Note: the PDK is modified. The flow below ran on ASAP7 with modified .lib files, in which the cells' delays, pin capacitances and power were randomly rescaled. The results are therefore not those of the original ASAP7. The other PDK files (.lef, .gds, wire RC) are unchanged.

==> src/rtl/fb_pkg.sv <==
// Shared constants and enumerations for the frame-buffer port arbiter.
// Latency: n/a (types and constants only).
// Backpressure: n/a.
package fb_pkg;

    localparam int FB_ADDR_W = 17;  // 320x240 = 76800 words
    localparam int FB_DATA_W = 12;  // RGB444

    // Which requester owns the RAM slot issued in a given cycle.
    typedef enum logic [1:0] {
        OWN_NONE,
        OWN_VGA,
        OWN_CAM,
        OWN_CPU
    } owner_e;

    // CPU access sequencer.
    typedef enum logic [2:0] {
        C_IDLE,
        C_WR,
        C_RD1,
        C_RD2,
        C_DONE
    } cpu_state_e;

endpackage

==> src/rtl/fb_prio_sel.sv <==
// Three-way fixed-priority select (VGA > camera > CPU) with a CPU aging override.
// Latency: purely combinational.
// Backpressure: losers simply see no grant; at most one grant bit is ever set.
//
// Ports: vga_req_i/cam_req_i/cpu_req_i raw requests, cpu_elig_i CPU sequencer is
// idle, age_hit_i CPU has lost enough cycles to outrank the camera,
// gnt_o one-hot grant {cpu, cam, vga}.
module fb_prio_sel (
    input  logic       vga_req_i,
    input  logic       cam_req_i,
    input  logic       cpu_req_i,
    input  logic       cpu_elig_i,
    input  logic       age_hit_i,
    output logic [2:0] gnt_o
);

    logic cpu_want;

    always_comb begin
        cpu_want = cpu_req_i && cpu_elig_i;
        gnt_o    = 3'b000;
        if (vga_req_i) begin
            gnt_o[0] = 1'b1;            // display refresh is never overridden
        end else if (cpu_want && age_hit_i) begin
            gnt_o[2] = 1'b1;            // starved CPU jumps the camera
        end else if (cam_req_i) begin
            gnt_o[1] = 1'b1;
        end else if (cpu_want) begin
            gnt_o[2] = 1'b1;
        end
    end

endmodule

==> src/rtl/fb_port_arbiter.sv <==
// Shares one single-port frame-buffer RAM between VGA prefetch, camera writer and CPU.
// Latency: grant G, RAM issue G+1, read data / CPU read ack G+2, CPU write ack G+1.
// Backpressure: grants are combinational; a requester without grant retries next cycle.
//
// Ports: vga_* read port, cam_* write port, cpu_* held-request port with ack pulse,
// ram_* registered RAM interface (1-cycle read latency), stat_* camera stall counter.
module fb_port_arbiter
    import fb_pkg::*;
#(
    parameter int ADDR_W       = FB_ADDR_W,
    parameter int DATA_W       = FB_DATA_W,
    parameter int STARVE_LIMIT = 8,
    parameter int STAT_W       = 16
) (
    input  logic              clk,
    input  logic              rst,
    input  logic              vga_req,
    input  logic [ADDR_W-1:0] vga_addr,
    output logic              vga_gnt,
    output logic              vga_rvalid,
    output logic [DATA_W-1:0] vga_rdata,
    input  logic              cam_req,
    input  logic [ADDR_W-1:0] cam_addr,
    input  logic [DATA_W-1:0] cam_wdata,
    output logic              cam_gnt,
    input  logic              cpu_req,
    input  logic              cpu_we,
    input  logic [ADDR_W-1:0] cpu_addr,
    input  logic [DATA_W-1:0] cpu_wdata,
    output logic              cpu_ack,
    output logic [DATA_W-1:0] cpu_rdata,
    output logic              ram_en,
    output logic              ram_we,
    output logic [ADDR_W-1:0] ram_addr,
    output logic [DATA_W-1:0] ram_wdata,
    input  logic [DATA_W-1:0] ram_rdata,
    input  logic              stat_clr,
    output logic [STAT_W-1:0] stat_cam_stall
);

    localparam int                AGE_W    = $clog2(STARVE_LIMIT + 1);
    localparam logic [AGE_W-1:0]  AGE_MAX  = AGE_W'(STARVE_LIMIT);
    localparam logic [STAT_W-1:0] STAT_MAX = '1;

    cpu_state_e        state_q, state_d;
    logic [AGE_W-1:0]  age_q, age_d;
    logic [STAT_W-1:0] stat_q, stat_d;
    logic              ram_en_q, ram_en_d, ram_we_q, ram_we_d;
    logic [ADDR_W-1:0] ram_addr_q, ram_addr_d;
    logic [DATA_W-1:0] ram_wdata_q, ram_wdata_d;
    // Read tracking: *_rd marks a read in flight, *_vga is the owner tag (1 = VGA, 0 = CPU).
    logic              s1_rd_q, s1_rd_d, s1_vga_q, s1_vga_d;
    logic              s2_rd_q, s2_vga_q;
    logic [2:0]        gnt_raw;
    logic              cpu_elig, age_hit;
    owner_e            win;

    assign cpu_elig = (state_q == C_IDLE);
    assign age_hit  = (age_q == AGE_MAX);

    fb_prio_sel u_prio (
        .vga_req_i (vga_req),
        .cam_req_i (cam_req),
        .cpu_req_i (cpu_req),
        .cpu_elig_i(cpu_elig),
        .age_hit_i (age_hit),
        .gnt_o     (gnt_raw)
    );

    // Grants are suppressed while reset is held so every output reads 0 in reset.
    always_comb begin
        win = OWN_NONE;
        if (!rst) begin
            case (gnt_raw)
                3'b001:  win = OWN_VGA;
                3'b010:  win = OWN_CAM;
                3'b100:  win = OWN_CPU;
                default: win = OWN_NONE;
            endcase
        end
    end

    assign vga_gnt = (win == OWN_VGA);
    assign cam_gnt = (win == OWN_CAM);

    // Issue stage: address/data hold their last value on idle cycles.
    always_comb begin
        ram_en_d    = 1'b0;
        ram_we_d    = 1'b0;
        ram_addr_d  = ram_addr_q;
        ram_wdata_d = ram_wdata_q;
        s1_rd_d     = 1'b0;
        s1_vga_d    = 1'b0;
        case (win)
            OWN_VGA: begin
                ram_en_d   = 1'b1;
                ram_addr_d = vga_addr;
                s1_rd_d    = 1'b1;
                s1_vga_d   = 1'b1;
            end
            OWN_CAM: begin
                ram_en_d    = 1'b1;
                ram_we_d    = 1'b1;
                ram_addr_d  = cam_addr;
                ram_wdata_d = cam_wdata;
            end
            OWN_CPU: begin
                ram_en_d    = 1'b1;
                ram_we_d    = cpu_we;
                ram_addr_d  = cpu_addr;
                ram_wdata_d = cpu_wdata;
                s1_rd_d     = !cpu_we;
            end
            default: ;
        endcase
    end

    always_comb begin
        state_d = state_q;
        case (state_q)
            C_IDLE:  if (win == OWN_CPU) state_d = cpu_we ? C_WR : C_RD1;
            C_WR:    state_d = C_DONE;
            C_RD1:   state_d = C_RD2;
            C_RD2:   state_d = C_DONE;
            C_DONE:  state_d = C_IDLE;  // gives the master a cycle to drop cpu_req
            default: state_d = C_IDLE;
        endcase
    end

    // Age counts cycles the CPU waited while eligible; VGA wins count too.
    always_comb begin
        age_d = age_q;
        if (win == OWN_CPU) begin
            age_d = '0;
        end else if (cpu_elig && cpu_req && !age_hit) begin
            age_d = age_q + AGE_W'(1);
        end
    end

    always_comb begin
        stat_d = stat_q;
        if (stat_clr) begin
            stat_d = '0;
        end else if (cam_req && !cam_gnt && (stat_q != STAT_MAX)) begin
            stat_d = stat_q + STAT_W'(1);
        end
    end

    always_ff @(posedge clk or posedge rst) begin
        if (rst) begin
            state_q     <= C_IDLE;
            age_q       <= '0;
            stat_q      <= '0;
            ram_en_q    <= 1'b0;
            ram_we_q    <= 1'b0;
            ram_addr_q  <= '0;
            ram_wdata_q <= '0;
            s1_rd_q     <= 1'b0;
            s1_vga_q    <= 1'b0;
            s2_rd_q     <= 1'b0;
            s2_vga_q    <= 1'b0;
        end else begin
            state_q     <= state_d;
            age_q       <= age_d;
            stat_q      <= stat_d;
            ram_en_q    <= ram_en_d;
            ram_we_q    <= ram_we_d;
            ram_addr_q  <= ram_addr_d;
            ram_wdata_q <= ram_wdata_d;
            s1_rd_q     <= s1_rd_d;
            s1_vga_q    <= s1_vga_d;
            s2_rd_q     <= s1_rd_q;
            s2_vga_q    <= s1_vga_q;
        end
    end

    assign ram_en         = ram_en_q;
    assign ram_we         = ram_we_q;
    assign ram_addr       = ram_addr_q;
    assign ram_wdata      = ram_wdata_q;
    assign stat_cam_stall = stat_q;

    // Read data comes straight from the RAM's output register, gated by the
    // owner tag so the idle bus stays at zero.
    assign vga_rvalid = s2_rd_q && s2_vga_q;
    assign vga_rdata  = vga_rvalid ? ram_rdata : '0;
    assign cpu_ack    = (state_q == C_WR) || (state_q == C_RD2);
    assign cpu_rdata  = (s2_rd_q && !s2_vga_q) ? ram_rdata : '0;

endmodule
==> config.mk <==
export PLATFORM = asap7
export DESIGN_NAME = fb_port_arbiter
export DESIGN_NICKNAME = d
export VERILOG_FILES = /design/src/rtl/fb_pkg.sv /design/src/rtl/fb_prio_sel.sv /design/src/rtl/fb_port_arbiter.sv
export SDC_FILE = /design/constraint.sdc
export NUM_CORES = 1
export LEC_CHECK = 0
export BUFFER_PORTS_ARGS = -buffer_cell BUFx2_ASAP7_75t_R
export CAP_MARGIN = 20
export CORE_ASPECT_RATIO = 0.8
export CORE_UTILIZATION = 46
export CORNER = TC
export CTS_BUF_LIST = BUFx8_ASAP7_75t_R
export CTS_CLUSTER_DIAMETER = 5
export CTS_CLUSTER_SIZE = 28
export DETAILED_ROUTE_END_ITERATION = 7
export HOLD_SLACK_MARGIN = 12.0
export MAX_ROUTING_LAYER = M5
export PLACE_DENSITY_LB_ADDON = 0.3
export SYNTH_ARGS = -nofsm -noshare
export SYNTH_HDL_FRONTEND = slang
export SYNTH_SLANG_ARGS = --single-unit
export TC_NLDM_LIB_FILES = /design/modified/asap7sc7p5t_AO_RVT_TT_nldm_211120.lib /design/modified/asap7sc7p5t_INVBUF_RVT_TT_nldm_220122.lib /design/modified/asap7sc7p5t_OA_RVT_TT_nldm_211120.lib /design/modified/asap7sc7p5t_SIMPLE_RVT_TT_nldm_211120.lib /design/modified/asap7sc7p5t_SEQ_RVT_TT_nldm_220123.lib
==> constraint.sdc <==
# times in ps, capacitances in fF
create_clock -name clk -period 780 [get_ports clk]
set_input_delay 78 -clock clk [delete_from_list [all_inputs] [get_ports clk]]
set_output_delay 78 -clock clk [all_outputs]
set_load 1 [all_outputs]
==> asap7_excerpts/config.mk <==
# From asap7/config.mk (excerpt)
# The design's config.mk overrides what is set with ?=.
export DONT_USE_CELLS          = *x1p*_ASAP7* *xp*_ASAP7*
export DONT_USE_CELLS          += SDF* ICG*
export IO_PLACER_H             ?= M4
export IO_PLACER_V             ?= M5
export MIN_ROUTING_LAYER       ?= M2
export MIN_CLK_ROUTING_LAYER   ?= M4
export MAX_ROUTING_LAYER       ?= M7
==> asap7_excerpts/tech.lef <==
# From asap7/lef/asap7_tech_1x_201209.lef (excerpt)
LAYER M1
  TYPE ROUTING ;
  DIRECTION VERTICAL ;
  PITCH 0.036 ;
  WIDTH 0.018 ;
END M1
LAYER M2
  TYPE ROUTING ;
  DIRECTION HORIZONTAL ;
  WIDTH 0.018 ;
  PITCH 0.045 0.036 ;
END M2
LAYER M3
  TYPE ROUTING ;
  DIRECTION VERTICAL ;
  PITCH 0.036 ;
  WIDTH 0.018 ;
END M3
LAYER M4
  TYPE ROUTING ;
  DIRECTION HORIZONTAL ;
  PITCH 0.048 ;
  WIDTH 0.024 ;
END M4
LAYER M5
  TYPE ROUTING ;
  DIRECTION VERTICAL ;
  PITCH 0.048 ;
  WIDTH 0.024 ;
END M5
LAYER M6
  TYPE ROUTING ;
  DIRECTION HORIZONTAL ;
  PITCH 0.064 ;
  WIDTH 0.032 ;
END M6
LAYER M7
  TYPE ROUTING ;
  DIRECTION VERTICAL ;
  PITCH 0.064 ;
  WIDTH 0.032 ;
  TYPE ROUTING ;
  DIRECTION VERTICAL ;
END M7
# From asap7/lef/asap7sc7p5t_28_R_1x_220121a.lef (excerpt)
SITE asap7sc7p5t
  CLASS CORE ;
  SIZE 0.054 BY 0.270 ;
END asap7sc7p5t
==> asap7_excerpts/setRC.tcl <==
# From asap7/setRC.tcl (excerpt)
# Resistance in kohm and capacitance in fF, per um of wire. Final timing uses extracted values instead.
set_layer_rc -layer M2 -resistance 4.62311E-02 -capacitance 1.84542E-01
set_layer_rc -layer M3 -resistance 3.63251E-02 -capacitance 1.53955E-01
set_layer_rc -layer M4 -resistance 2.03083E-02 -capacitance 1.89434E-01
set_layer_rc -layer M5 -resistance 1.93005E-02 -capacitance 1.71593E-01
set_layer_rc -layer M6 -resistance 1.18619E-02 -capacitance 1.76146E-01
set_layer_rc -layer M7 -resistance 1.25311E-02 -capacitance 1.47030E-01
set_wire_rc -signal -resistance 3.23151E-02 -capacitance 1.73323E-01
set_wire_rc -clock -resistance 5.13971E-02 -capacitance 1.44549E-01
==> asap7_excerpts/modified/cells.lib <==
/* modified .lib: these are not the original PDK's values */
/* Excerpt of the modified library that the flow read. It holds, for a selection of cell families,
   the type with the most instances after synthesis. Some cells of the worst setup path after layout
   are included. Delay tables are given for some arcs of that path, cut to the rows and columns near
   its slews and loads. The other tables are samples, cut to their first index points. Units and
   nominal conditions, the same in each file, are given once. Everything else is left out. */
/* /design/modified/asap7sc7p5t_AO_RVT_TT_nldm_211120.lib (modified) */
library (asap7sc7p5t_AO_RVT_TT_nldm_211120) {
  delay_model : table_lookup;
  capacitive_load_unit (1,ff);
  leakage_power_unit : "1pW";
  time_unit : "1ps";
  voltage_unit : "1V";
  nom_voltage : 0.7;
  lu_table_template (delay_template_7x7_x1) {
    variable_1 : input_net_transition;
    variable_2 : total_output_net_capacitance;
  }
  cell (AO21x1_ASAP7_75t_R) {
    area : 0.08748;
    leakage_power () {
      value : 106.773;
    }
    pin (Y) {
      direction : output;
      function : "(A1 * A2) + (B)";
      timing () {
        related_pin : "A1";
        timing_sense : positive_unate;
        timing_type : combinational;
        cell_rise (delay_template_7x7_x1) {
          index_1 ("5, 10, 20");
          index_2 ("0.72, 1.44, 2.88");
          values ( \
            "25.9159, 31.0025, 40.2454", \
            "27.6379, 32.7221, 41.9565", \
            "30.8011, 35.8906, 45.1439" \
          );
        }
      }
    }
    pin (A1) {
      direction : input;
      capacitance : 0.756194;
      rise_capacitance : 0.756194;
      fall_capacitance : 0.744571;
    }
    pin (A2) {
      direction : input;
      capacitance : 0.775227;
      rise_capacitance : 0.775227;
      fall_capacitance : 0.77467;
    }
    pin (B) {
      direction : input;
      capacitance : 0.776202;
      rise_capacitance : 0.767734;
      fall_capacitance : 0.776202;
    }
  }
}
/* /design/modified/asap7sc7p5t_INVBUF_RVT_TT_nldm_220122.lib (modified) */
library (asap7sc7p5t_INVBUF_RVT_TT_nldm_211120) {
  lu_table_template (delay_template_7x7_x1) {
    variable_1 : input_net_transition;
    variable_2 : total_output_net_capacitance;
  }
  power_lut_template (power_template_7x7_x1) {
    variable_1 : input_transition_time;
    variable_2 : total_output_net_capacitance;
  }
  cell (BUFx2_ASAP7_75t_R) {
    area : 0.0729;
    leakage_power () {
      value : 124.148;
    }
    pin (Y) {
      direction : output;
      function : "A";
      timing () {
        related_pin : "A";
        timing_sense : positive_unate;
        timing_type : combinational;
        cell_rise (delay_template_7x7_x1) {
          index_1 ("160, 320");
          index_2 ("1.44, 2.88, 5.76");
          values ( \
            "56.7055, 61.5566, 69.4653", \
            "72.2396, 77.8595, 86.3581" \
          );
        }
      }
    }
    pin (A) {
      direction : input;
      capacitance : 0.635792;
      rise_capacitance : 0.635792;
      fall_capacitance : 0.635734;
    }
  }
  cell (INVx1_ASAP7_75t_R) {
    area : 0.04374;
    leakage_power () {
      value : 42.4618;
    }
    pin (Y) {
      direction : output;
      function : "!A";
      timing () {
        related_pin : "A";
        timing_sense : negative_unate;
        timing_type : combinational;
        cell_rise (delay_template_7x7_x1) {
          index_1 ("5, 10");
          index_2 ("0.72, 1.44, 2.88");
          values ( \
            "9.80815, 13.9746, 22.1172", \
            "12.3531, 16.4946, 24.5843" \
          );
        }
      }
      internal_power () {
        related_pin : "A";
        rise_power (power_template_7x7_x1) {
          index_1 ("5, 10");
          index_2 ("0.72, 1.44, 2.88");
          values ( \
            "0.156833, 0.160937, 0.163709", \
            "0.149946, 0.153817, 0.155003" \
          );
        }
      }
    }
    pin (A) {
      direction : input;
      capacitance : 0.898896;
      rise_capacitance : 0.898896;
      fall_capacitance : 0.898488;
    }
  }
}
/* /design/modified/asap7sc7p5t_OA_RVT_TT_nldm_211120.lib (modified) */
library (asap7sc7p5t_OA_RVT_TT_nldm_211120) {
  lu_table_template (delay_template_7x7_x1) {
    variable_1 : input_net_transition;
    variable_2 : total_output_net_capacitance;
  }
  power_lut_template (power_template_7x7_x1) {
    variable_1 : input_transition_time;
    variable_2 : total_output_net_capacitance;
  }
  cell (OA21x2_ASAP7_75t_R) {
    area : 0.10206;
    leakage_power () {
      value : 103.137;
    }
    pin (Y) {
      direction : output;
      function : "(A1 * B) + (A2 * B)";
      timing () {
        related_pin : "A1";
        timing_sense : positive_unate;
        timing_type : combinational;
        cell_rise (delay_template_7x7_x1) {
          index_1 ("5, 10, 20");
          index_2 ("1.44, 2.88, 5.76");
          values ( \
            "32.8144, 38.5518, 48.5099", \
            "35.1805, 40.914, 50.8597", \
            "40.3304, 45.9768, 55.94" \
          );
        }
      }
      internal_power () {
        related_pin : "B";
        when : "(!A1 * A2)";
        rise_power (power_template_7x7_x1) {
          index_1 ("5, 10");
          index_2 ("1.44, 2.88");
          values ( \
            "0.144171, 0.151138", \
            "0.141097, 0.147854" \
          );
        }
      }
    }
    pin (A1) {
      direction : input;
      capacitance : 0.615699;
      rise_capacitance : 0.607331;
      fall_capacitance : 0.615699;
    }
    pin (A2) {
      direction : input;
      capacitance : 0.649229;
      rise_capacitance : 0.648156;
      fall_capacitance : 0.649229;
    }
    pin (B) {
      direction : input;
      capacitance : 0.635646;
      rise_capacitance : 0.635646;
      fall_capacitance : 0.627273;
    }
  }
}
/* /design/modified/asap7sc7p5t_SIMPLE_RVT_TT_nldm_211120.lib (modified) */
library (asap7sc7p5t_SIMPLE_RVT_TT_nldm_211120) {
  lu_table_template (delay_template_7x7_x1) {
    variable_1 : input_net_transition;
    variable_2 : total_output_net_capacitance;
  }
  cell (AND3x1_ASAP7_75t_R) {
    area : 0.08748;
    leakage_power () {
      value : 64.4864;
    }
    pin (Y) {
      direction : output;
      function : "(A * B * C)";
      timing () {
        related_pin : "C";
        timing_sense : positive_unate;
        timing_type : combinational;
        cell_rise (delay_template_7x7_x1) {
          index_1 ("80, 160");
          index_2 ("11.52, 23.04");
          values ( \
            "78.2321, 123.238", \
            "84.9834, 130.183" \
          );
        }
      }
    }
    pin (A) {
      direction : input;
      capacitance : 0.896428;
      rise_capacitance : 0.895435;
      fall_capacitance : 0.896428;
    }
    pin (B) {
      direction : input;
      capacitance : 0.840583;
      rise_capacitance : 0.840583;
      fall_capacitance : 0.822474;
    }
    pin (C) {
      direction : input;
      capacitance : 0.839481;
      rise_capacitance : 0.839481;
      fall_capacitance : 0.819701;
    }
  }
  cell (NAND2x1_ASAP7_75t_R) {
    area : 0.08748;
    leakage_power () {
      value : 83.9367;
    }
    pin (Y) {
      direction : output;
      function : "(!A) + (!B)";
      timing () {
        related_pin : "A";
        timing_sense : negative_unate;
        timing_type : combinational;
        cell_rise (delay_template_7x7_x1) {
          index_1 ("40, 80, 160");
          index_2 ("0.72, 1.44, 2.88");
          values ( \
            "30.9307, 36.7144, 46.6105", \
            "42.3272, 50.5289, 63.7305", \
            "58.6281, 69.8216, 87.8249" \
          );
        }
      }
    }
    pin (A) {
      direction : input;
      capacitance : 1.26743;
      rise_capacitance : 1.26743;
      fall_capacitance : 1.22108;
    }
    pin (B) {
      direction : input;
      capacitance : 1.26762;
      rise_capacitance : 1.26572;
      fall_capacitance : 1.26762;
    }
  }
  cell (NOR2x1_ASAP7_75t_R) {
    area : 0.08748;
    leakage_power () {
      value : 70.574;
    }
    pin (Y) {
      direction : output;
      function : "(!A * !B)";
      timing () {
        related_pin : "A";
        timing_sense : negative_unate;
        timing_type : combinational;
        cell_rise (delay_template_7x7_x1) {
          index_1 ("5, 10");
          index_2 ("0.72, 1.44");
          values ( \
            "9.30614, 12.1194", \
            "10.8138, 13.6492" \
          );
        }
      }
    }
    pin (A) {
      direction : input;
      capacitance : 1.42193;
      rise_capacitance : 1.36852;
      fall_capacitance : 1.42193;
    }
    pin (B) {
      direction : input;
      capacitance : 1.4444;
      rise_capacitance : 1.4444;
      fall_capacitance : 1.44089;
    }
  }
  cell (OR3x1_ASAP7_75t_R) {
    area : 0.08748;
    leakage_power () {
      value : 65.1991;
    }
    pin (Y) {
      direction : output;
      function : "(A) + (B) + (C)";
    }
    pin (A) {
      direction : input;
      capacitance : 0.609254;
      rise_capacitance : 0.609254;
      fall_capacitance : 0.607094;
    }
    pin (B) {
      direction : input;
      capacitance : 0.569654;
      rise_capacitance : 0.557995;
      fall_capacitance : 0.569654;
    }
    pin (C) {
      direction : input;
      capacitance : 0.569948;
      rise_capacitance : 0.557202;
      fall_capacitance : 0.569948;
    }
  }
  cell (OR5x1_ASAP7_75t_R) {
    area : 0.11664;
    pin (Y) {
      direction : output;
      function : "(A) + (B) + (C) + (D) + (E)";
      timing () {
        related_pin : "E";
        timing_sense : positive_unate;
        timing_type : combinational;
        cell_rise (delay_template_7x7_x1) {
          index_1 ("20, 40, 80, 160");
          index_2 ("5.76, 11.52, 23.04");
          values ( \
            "75.2313, 113.118, 188.305", \
            "85.5594, 123.471, 198.68", \
            "100.294, 138.085, 213.454", \
            "120.347, 158.345, 233.637" \
          );
        }
      }
    }
    pin (A) {
      direction : input;
      capacitance : 0.532161;
      rise_capacitance : 0.532161;
      fall_capacitance : 0.530756;
    }
    pin (B) {
      direction : input;
      capacitance : 0.483757;
      rise_capacitance : 0.471901;
      fall_capacitance : 0.483757;
    }
    pin (C) {
      direction : input;
      capacitance : 0.482046;
      rise_capacitance : 0.46985;
      fall_capacitance : 0.482046;
    }
    pin (D) {
      direction : input;
      capacitance : 0.482695;
      rise_capacitance : 0.470752;
      fall_capacitance : 0.482695;
    }
    pin (E) {
      direction : input;
      capacitance : 0.521122;
      rise_capacitance : 0.508314;
      fall_capacitance : 0.521122;
    }
  }
  cell (TIEHIx1_ASAP7_75t_R) {
    area : 0.04374;
    leakage_power () {
      value : 0.543636;
    }
    pin (H) {
      direction : output;
      function : "1";
    }
  }
  cell (XNOR2x2_ASAP7_75t_R) {
    area : 0.16038;
    leakage_power () {
      value : 120.634;
    }
    pin (Y) {
      direction : output;
      function : "(A * B) + (!A * !B)";
      timing () {
        related_pin : "A";
        timing_sense : positive_unate;
        timing_type : combinational;
        when : "B";
        cell_rise (delay_template_7x7_x1) {
          index_1 ("5, 10, 20");
          index_2 ("1.44, 2.88");
          values ( \
            "33.0693, 38.6502", \
            "34.8129, 40.393", \
            "38.2078, 43.7695" \
          );
        }
      }
    }
    pin (A) {
      direction : input;
      capacitance : 1.4298;
      rise_capacitance : 1.42354;
      fall_capacitance : 1.4298;
    }
    pin (B) {
      direction : input;
      capacitance : 1.38231;
      rise_capacitance : 1.38231;
      fall_capacitance : 1.22858;
    }
  }
}
/* /design/modified/asap7sc7p5t_SEQ_RVT_TT_nldm_220123.lib (modified) */
library (asap7sc7p5t_SEQ_RVT_TT_nldm_220123) {
  lu_table_template (delay_template_7x7) {
    variable_1 : input_net_transition;
    variable_2 : total_output_net_capacitance;
  }
  power_lut_template (passive_power_template_7x1) {
    variable_1 : input_transition_time;
  }
  cell (DFFASRHQNx1_ASAP7_75t_R) {
    area : 0.37908;
    leakage_power () {
      value : 158.705;
    }
    pin (QN) {
      direction : output;
      function : "IQN";
      timing () {
        related_pin : "CLK";
        timing_sense : non_unate;
        timing_type : rising_edge;
        cell_fall (delay_template_7x7) {
          index_1 ("10, 20");
          index_2 ("2.88, 5.76");
          values ( \
            "102.729, 122.738", \
            "107.736, 127.749" \
          );
        }
      }
    }
    pin (CLK) {
      direction : input;
      capacitance : 0.50456;
      rise_capacitance : 0.50456;
      fall_capacitance : 0.502595;
      internal_power () {
        when : "(!D * !RESETN * !SETN * !QN)";
        rise_power (passive_power_template_7x1) {
          index_1 ("5, 10");
          values ( \
            "0.277695, 0.274672" \
          );
        }
      }
    }
    pin (D) {
      direction : input;
      capacitance : 0.61223;
      rise_capacitance : 0.61223;
      fall_capacitance : 0.609043;
    }
    pin (RESETN) {
      direction : input;
      capacitance : 0.806371;
      rise_capacitance : 0.806371;
      fall_capacitance : 0.803683;
    }
    pin (SETN) {
      direction : input;
      capacitance : 1.1766;
      rise_capacitance : 1.17419;
      fall_capacitance : 1.1766;
    }
    ff (IQN,IQNN) {
      clear : "!SETN";
      clocked_on : "CLK";
      next_state : "!D";
      preset : "!RESETN";
    }
  }
}
Results with the modified .lib:
The excerpt's cells in the synthesized netlist
- cells by type (library cell ; count ; total area (um^2)):
    INVx1 ; 60 ; 2.624
    DFFASRHQNx1 ; 58 ; 21.987
    OA21x2 ; 34 ; 3.470
    AND3x1 ; 24 ; 2.100
    AO21x1 ; 21 ; 1.837
    BUFx2 ; 21 ; 1.531
    OR3x1 ; 16 ; 1.400
    NOR2x1 ; 14 ; 1.225
    NAND2x1 ; 8 ; 0.700
    OR5x1 ; 5 ; 0.583
    XNOR2x2 ; 2 ; 0.321
    TIEHIx1 ; 1 ; 0.044
    types not in the excerpt (19) ; 117 ; 13.384
    all cells ; 381 ; 51.205

Cell delays on the worst setup path of the routed design
Extracted parasitics: loads include the wires, and delays are computed at the effective capacitance, not at the whole load.
- path type: register to output
- clock arrival at the launching flip-flop: 69.5 ps
- arcs (library cell ; arc ; edges ; input wire delay (ps) ; input transition (ps) ; load capacitance (fF) ; cell delay (ps) ; arrival at the output (ps)):
    DFFASRHQNx1 ; CLK to QN ; rise to fall ; 0.0 ; 18.5 ; 5.36 ; 123.8 ; 193.3
    NAND2x1 ; A to Y ; fall to rise ; 0.6 ; 83.4 ; 1.91 ; 55.6 ; 249.5
    OR5x1 ; E to Y ; rise to rise ; 0.1 ; 58.4 ; 7.51 ; 103.4 ; 353.1
    AND3x1 ; C to Y ; rise to rise ; 0.5 ; 120.1 ; 17.23 ; 100.2 ; 453.7
    BUFx2 ; A to Y ; rise to rise ; 6.7 ; 165.9 ; 1.20 ; 56.5 ; 516.9
- arrival time: 517.0 ps
- required time: 702.0 ps
- setup slack: 185.0 ps

Results with the modified .lib:
==> impl_metrics.py <==
metrics = {
    "die": {
        "initial_utilization": 0.476,
        "die_area_um2": 158,
        "die_x_um": 13.8,
        "fp-row-count": 34,
        "floorplan.io_pins": 169,
        "die_h_um": 11.4,
        "core_area_um2": 108,
    },
    "sta": {
        "post-route-period-util": 0.763,
        "max_freq_mhz": 1680,
        "report.final.setup_viol": 0,
        "setup_tns_final_ps": 0,
        "final.setup.worst_slack_ps": 185,
        "finalMaxSlewViolations": 0,
        "timing.max_slew.rel_slack": 0.254,
        "worstMarginPinSlew_ps": 239,
        "hold_viol": 0,
        "fin_worst_skew_ps": 4.10,
        "min_period_ps": 595,
        "grt_setup_unrepaired": "false",
    },
    "flow_run": {
        "cap_violations": 0,
    },
    "clock_network": {
        "cts_post_setup_buffers_inserted": 0,
        "clkTransAtPathRegs_ps": 19,
        "number_of_sinks_on_the_clock_net": 58,
        "insertion_delay_ps": 70,
        "cts_tree": "done",
        "hold_buffers": 0,
        "ctsHtreeMaxLevel": 3,
        "ctsResizeCount": 0,
        "numCtsBuffers": 9,
        "clock-root-buffer": "BUFx8_ASAP7_75t_R",
        "clockBufferDepth": 2,
    },
    "logic_synthesis": {
        "synth.ff_latch_count": 58,
        "yosys_warnings": 1,
        "synth_cell_type_count": 31,
        "synth_seq_area_share": 0.429,
        "synthesis.instances": 381,
        "synthDominantAreaCellType": "DFFASRHQNx1_ASAP7_75t_R",
        "synthesis.area_per_instance_um2": 0.134,
        "synthDominantCellAreaShare": 0.429,
        "synth_area_um2": 51.2,
        "ys_top_cells_by_area": "DFFASRHQNx1_ASAP7_75t_R 43%, OA21x2_ASAP7_75t_R 6.8%, INVx1_ASAP7_75t_R 5.1%",
    },
    "global_route": {
        "grt_pass1_wl_um": 2040,
        "number_of_global_route_vias_before_repair": 4143,
        "grt_start_max_net_pins": 42,
        "globalRouteTotalUtil": 0.128,
        "overflow": 0,
    },
    "layout": {
        "nets": 691,
        "insertedDiodeCount": 0,
        "area_growth_pct": 34.1,
        "finalCoreUtilization": 0.638,
        "final_layout_size_suffix_gt1_frac": 0.474,
        "n_fill_cell": 590,
        "multiInputGateArea_um2": 24.8,
        "layout.area.seq_um2": 22.0,
    },
    "power": {
        "pwr_density_cell_mw_per_mm2": 4800,
        "peak_supply_drop_mv": 1.75,
        "p_leak_nw": 37.2,
    },
    "setup_path": {
        "arrival_ps": 517,
        "worstSetupPathType": "register to output pin",
        "worstPathRequired_ps": 702,
        "worstPathMaxFanout": 18,
        "worst_setup_path_end_kind": "output pin",
        "setup.worst_path.start_class": "register",
    },
    "drt": {
        "drt_first_pass_iters": 3,
        "top_layer": "M5",
        "routed_wire_length_per_instance_um": 1.91,
        "wl_m3_um": 551,
        "ant_nets": 0,
        "routed-via-count": 4489,
        "m2Wirelength_um": 486,
        "remaining_drc_errors": 0,
        "wl_m4_um": 161,
        "drt_iter0_drc": 65,
        "route.final.wire_length_um": 1280,
        "via_per_inst": 6.71,
    },
    "worst_hold_path": {
        "hold_path_class": "input pin to async pin",
    },
    "placed_design": {
        "placement.io_buffers": 168,
        "place_worst_setup_slack_ps": 215,
        "detailed_place_hpwl_um": 985,
        "place.gp.congestion": 0.654,
    },
    "run_status": {
        "result_of_the_run": "finished clean",
    },
}
report_power, final:
| part | leakage (nW) | switching, mW | total, mW | internal, mW |
|---|---|---|---|---|
| sequential | 5.42 | 0.0145 | 0.114 | 0.0999 |
| clock | 2.54 | 0.0355 | 0.0925 | 0.0569 |
| combinational | 29.3 | 0.0595 | 0.123 | 0.0633 |
| total | 37.2 | 0.110 | 0.330 | 0.220 |
worst paths after layout:
check | cells after the start | slack, ps | endpoint | from
max | 4 | 185 | cam_gnt | age_q[0]$_DFFE_PP0P_
min | 2 | 28 | ram_we$_DFF_PP0_ | rst
max reg2reg | 5 | 212 | stat_cam_stall[7]$_DFFE_PP0P_ | stat_cam_stall[1]$_DFFE_PP0P_
min reg2reg | 1 | 74 | s2_vga_q$_DFF_PP0_ | s1_vga_q$_DFF_PP0_
max in group asynchronous | 3 | 602 | ram_addr[11]$_DFFE_PP0P_ | rst
min in group clk | 2 | 38 | s1_vga_q$_DFF_PP0_ | vga_req
worst max-delay path: stages (launching register included):
cell	delay (ps)
DFFASRHQNx1_ASAP7_75t_R	124
NAND2x1_ASAP7_75t_R	56
OR5x1_ASAP7_75t_R	103
AND3x1_ASAP7_75t_R	100
BUFx2_ASAP7_75t_R	56
routing by layer:
layer	vias up	GRT usage
M1	1690	-
M2	2329	0.233
M3	380	0.176
M4	90	0.0346
M5	0	0.0417
M6	0	-
M7	-	-
cells in the final DEF (no fill, tap or decap), types with 2 or more instances in the layout:
cell,n
TIEHIx1_ASAP7_75t_R,58
OA22x2_ASAP7_75t_R,18
INVx1_ASAP7_75t_R,60
OR3x1_ASAP7_75t_R,16
INVx2_ASAP7_75t_R,4
OAI21x1_ASAP7_75t_R,4
DFFASRHQNx1_ASAP7_75t_R,58
BUFx3_ASAP7_75t_R,3
AO21x1_ASAP7_75t_R,21
AO21x2_ASAP7_75t_R,3
AND5x1_ASAP7_75t_R,5
NOR3x1_ASAP7_75t_R,2
OA211x2_ASAP7_75t_R,2
AO22x1_ASAP7_75t_R,12
OR4x1_ASAP7_75t_R,9
AOI211x1_ASAP7_75t_R,2
AND2x2_ASAP7_75t_R,23
OR5x1_ASAP7_75t_R,5
AND4x1_ASAP7_75t_R,4
OR2x2_ASAP7_75t_R,14
NOR2x1_ASAP7_75t_R,14
NAND2x1_ASAP7_75t_R,8
AO221x1_ASAP7_75t_R,5
AND3x1_ASAP7_75t_R,24
XNOR2x2_ASAP7_75t_R,2
BUFx2_ASAP7_75t_R,168
BUFx8_ASAP7_75t_R,11
AOI21x1_ASAP7_75t_R,8
OA21x2_ASAP7_75t_R,34
registers in the layout (all words and copies together) (netlist names), 3 cells and up:
signal	count
age_q	4
ram_addr	17
ram_wdata	12
stat_cam_stall	16
state_q	3
logic make-up (layout without fill, tap and decap cells):
family	count (synthesis)	in the layout	synth area share
AND/OR/NAND/NOR	125	125	0.226
AO/OA/AOI/OAI	111	111	0.252
buffers and inverters	84	247	0.0857
flip-flops	58	58	0.429
XOR/XNOR	2	2	0.00626
other	1	58	0.000854
cell type report:
cell class,count,area share
timing repair buffer,171,0.182
tie,58,0.0370
clock buffer,11,0.0280
sequential,58,0.320
tap,68,0.0289
clock inverter,4,0.00319
multi-input combinational,238,0.361
inverter,61,0.0395
per-stage QoR:
stage	total power [mW]	hold WS, ps	cell area, µm²	cells
finish	0.330	27.9	68.7	669
global placement	0.237	77.2	66.5	654
global route	0.340	26.1	68.7	669
floorplan	0.203	75.4	53.7	438
CTS	0.331	26.1	68.7	669
detailed placement	0.239	76.7	66.5	654
Yosys cell counts:
library cell	instances
OR3x1_ASAP7_75t_R	16
NAND2x1_ASAP7_75t_R	8
OR3x2_ASAP7_75t_R	1
TIEHIx1_ASAP7_75t_R	1
AOI21x1_ASAP7_75t_R	8
DFFASRHQNx1_ASAP7_75t_R	58
BUFx2_ASAP7_75t_R	21
AND5x1_ASAP7_75t_R	5
NOR2x1_ASAP7_75t_R	14
XNOR2x2_ASAP7_75t_R	2
INVx2_ASAP7_75t_R	1
OR5x1_ASAP7_75t_R	5
AO22x1_ASAP7_75t_R	12
AO221x1_ASAP7_75t_R	5
OR2x2_ASAP7_75t_R	14
AO21x1_ASAP7_75t_R	21
INVx1_ASAP7_75t_R	60
BUFx3_ASAP7_75t_R	2
AND4x1_ASAP7_75t_R	4
OAI22x1_ASAP7_75t_R	1
OA211x2_ASAP7_75t_R	2
NOR3x1_ASAP7_75t_R	2
OAI21x1_ASAP7_75t_R	4
OA31x2_ASAP7_75t_R	1
AND2x2_ASAP7_75t_R	23
AND3x1_ASAP7_75t_R	24
AOI211x1_ASAP7_75t_R	2
AO21x2_ASAP7_75t_R	3
OR4x1_ASAP7_75t_R	9
OA22x2_ASAP7_75t_R	18
OA21x2_ASAP7_75t_R	34
(Power assumes the default switching activity.)
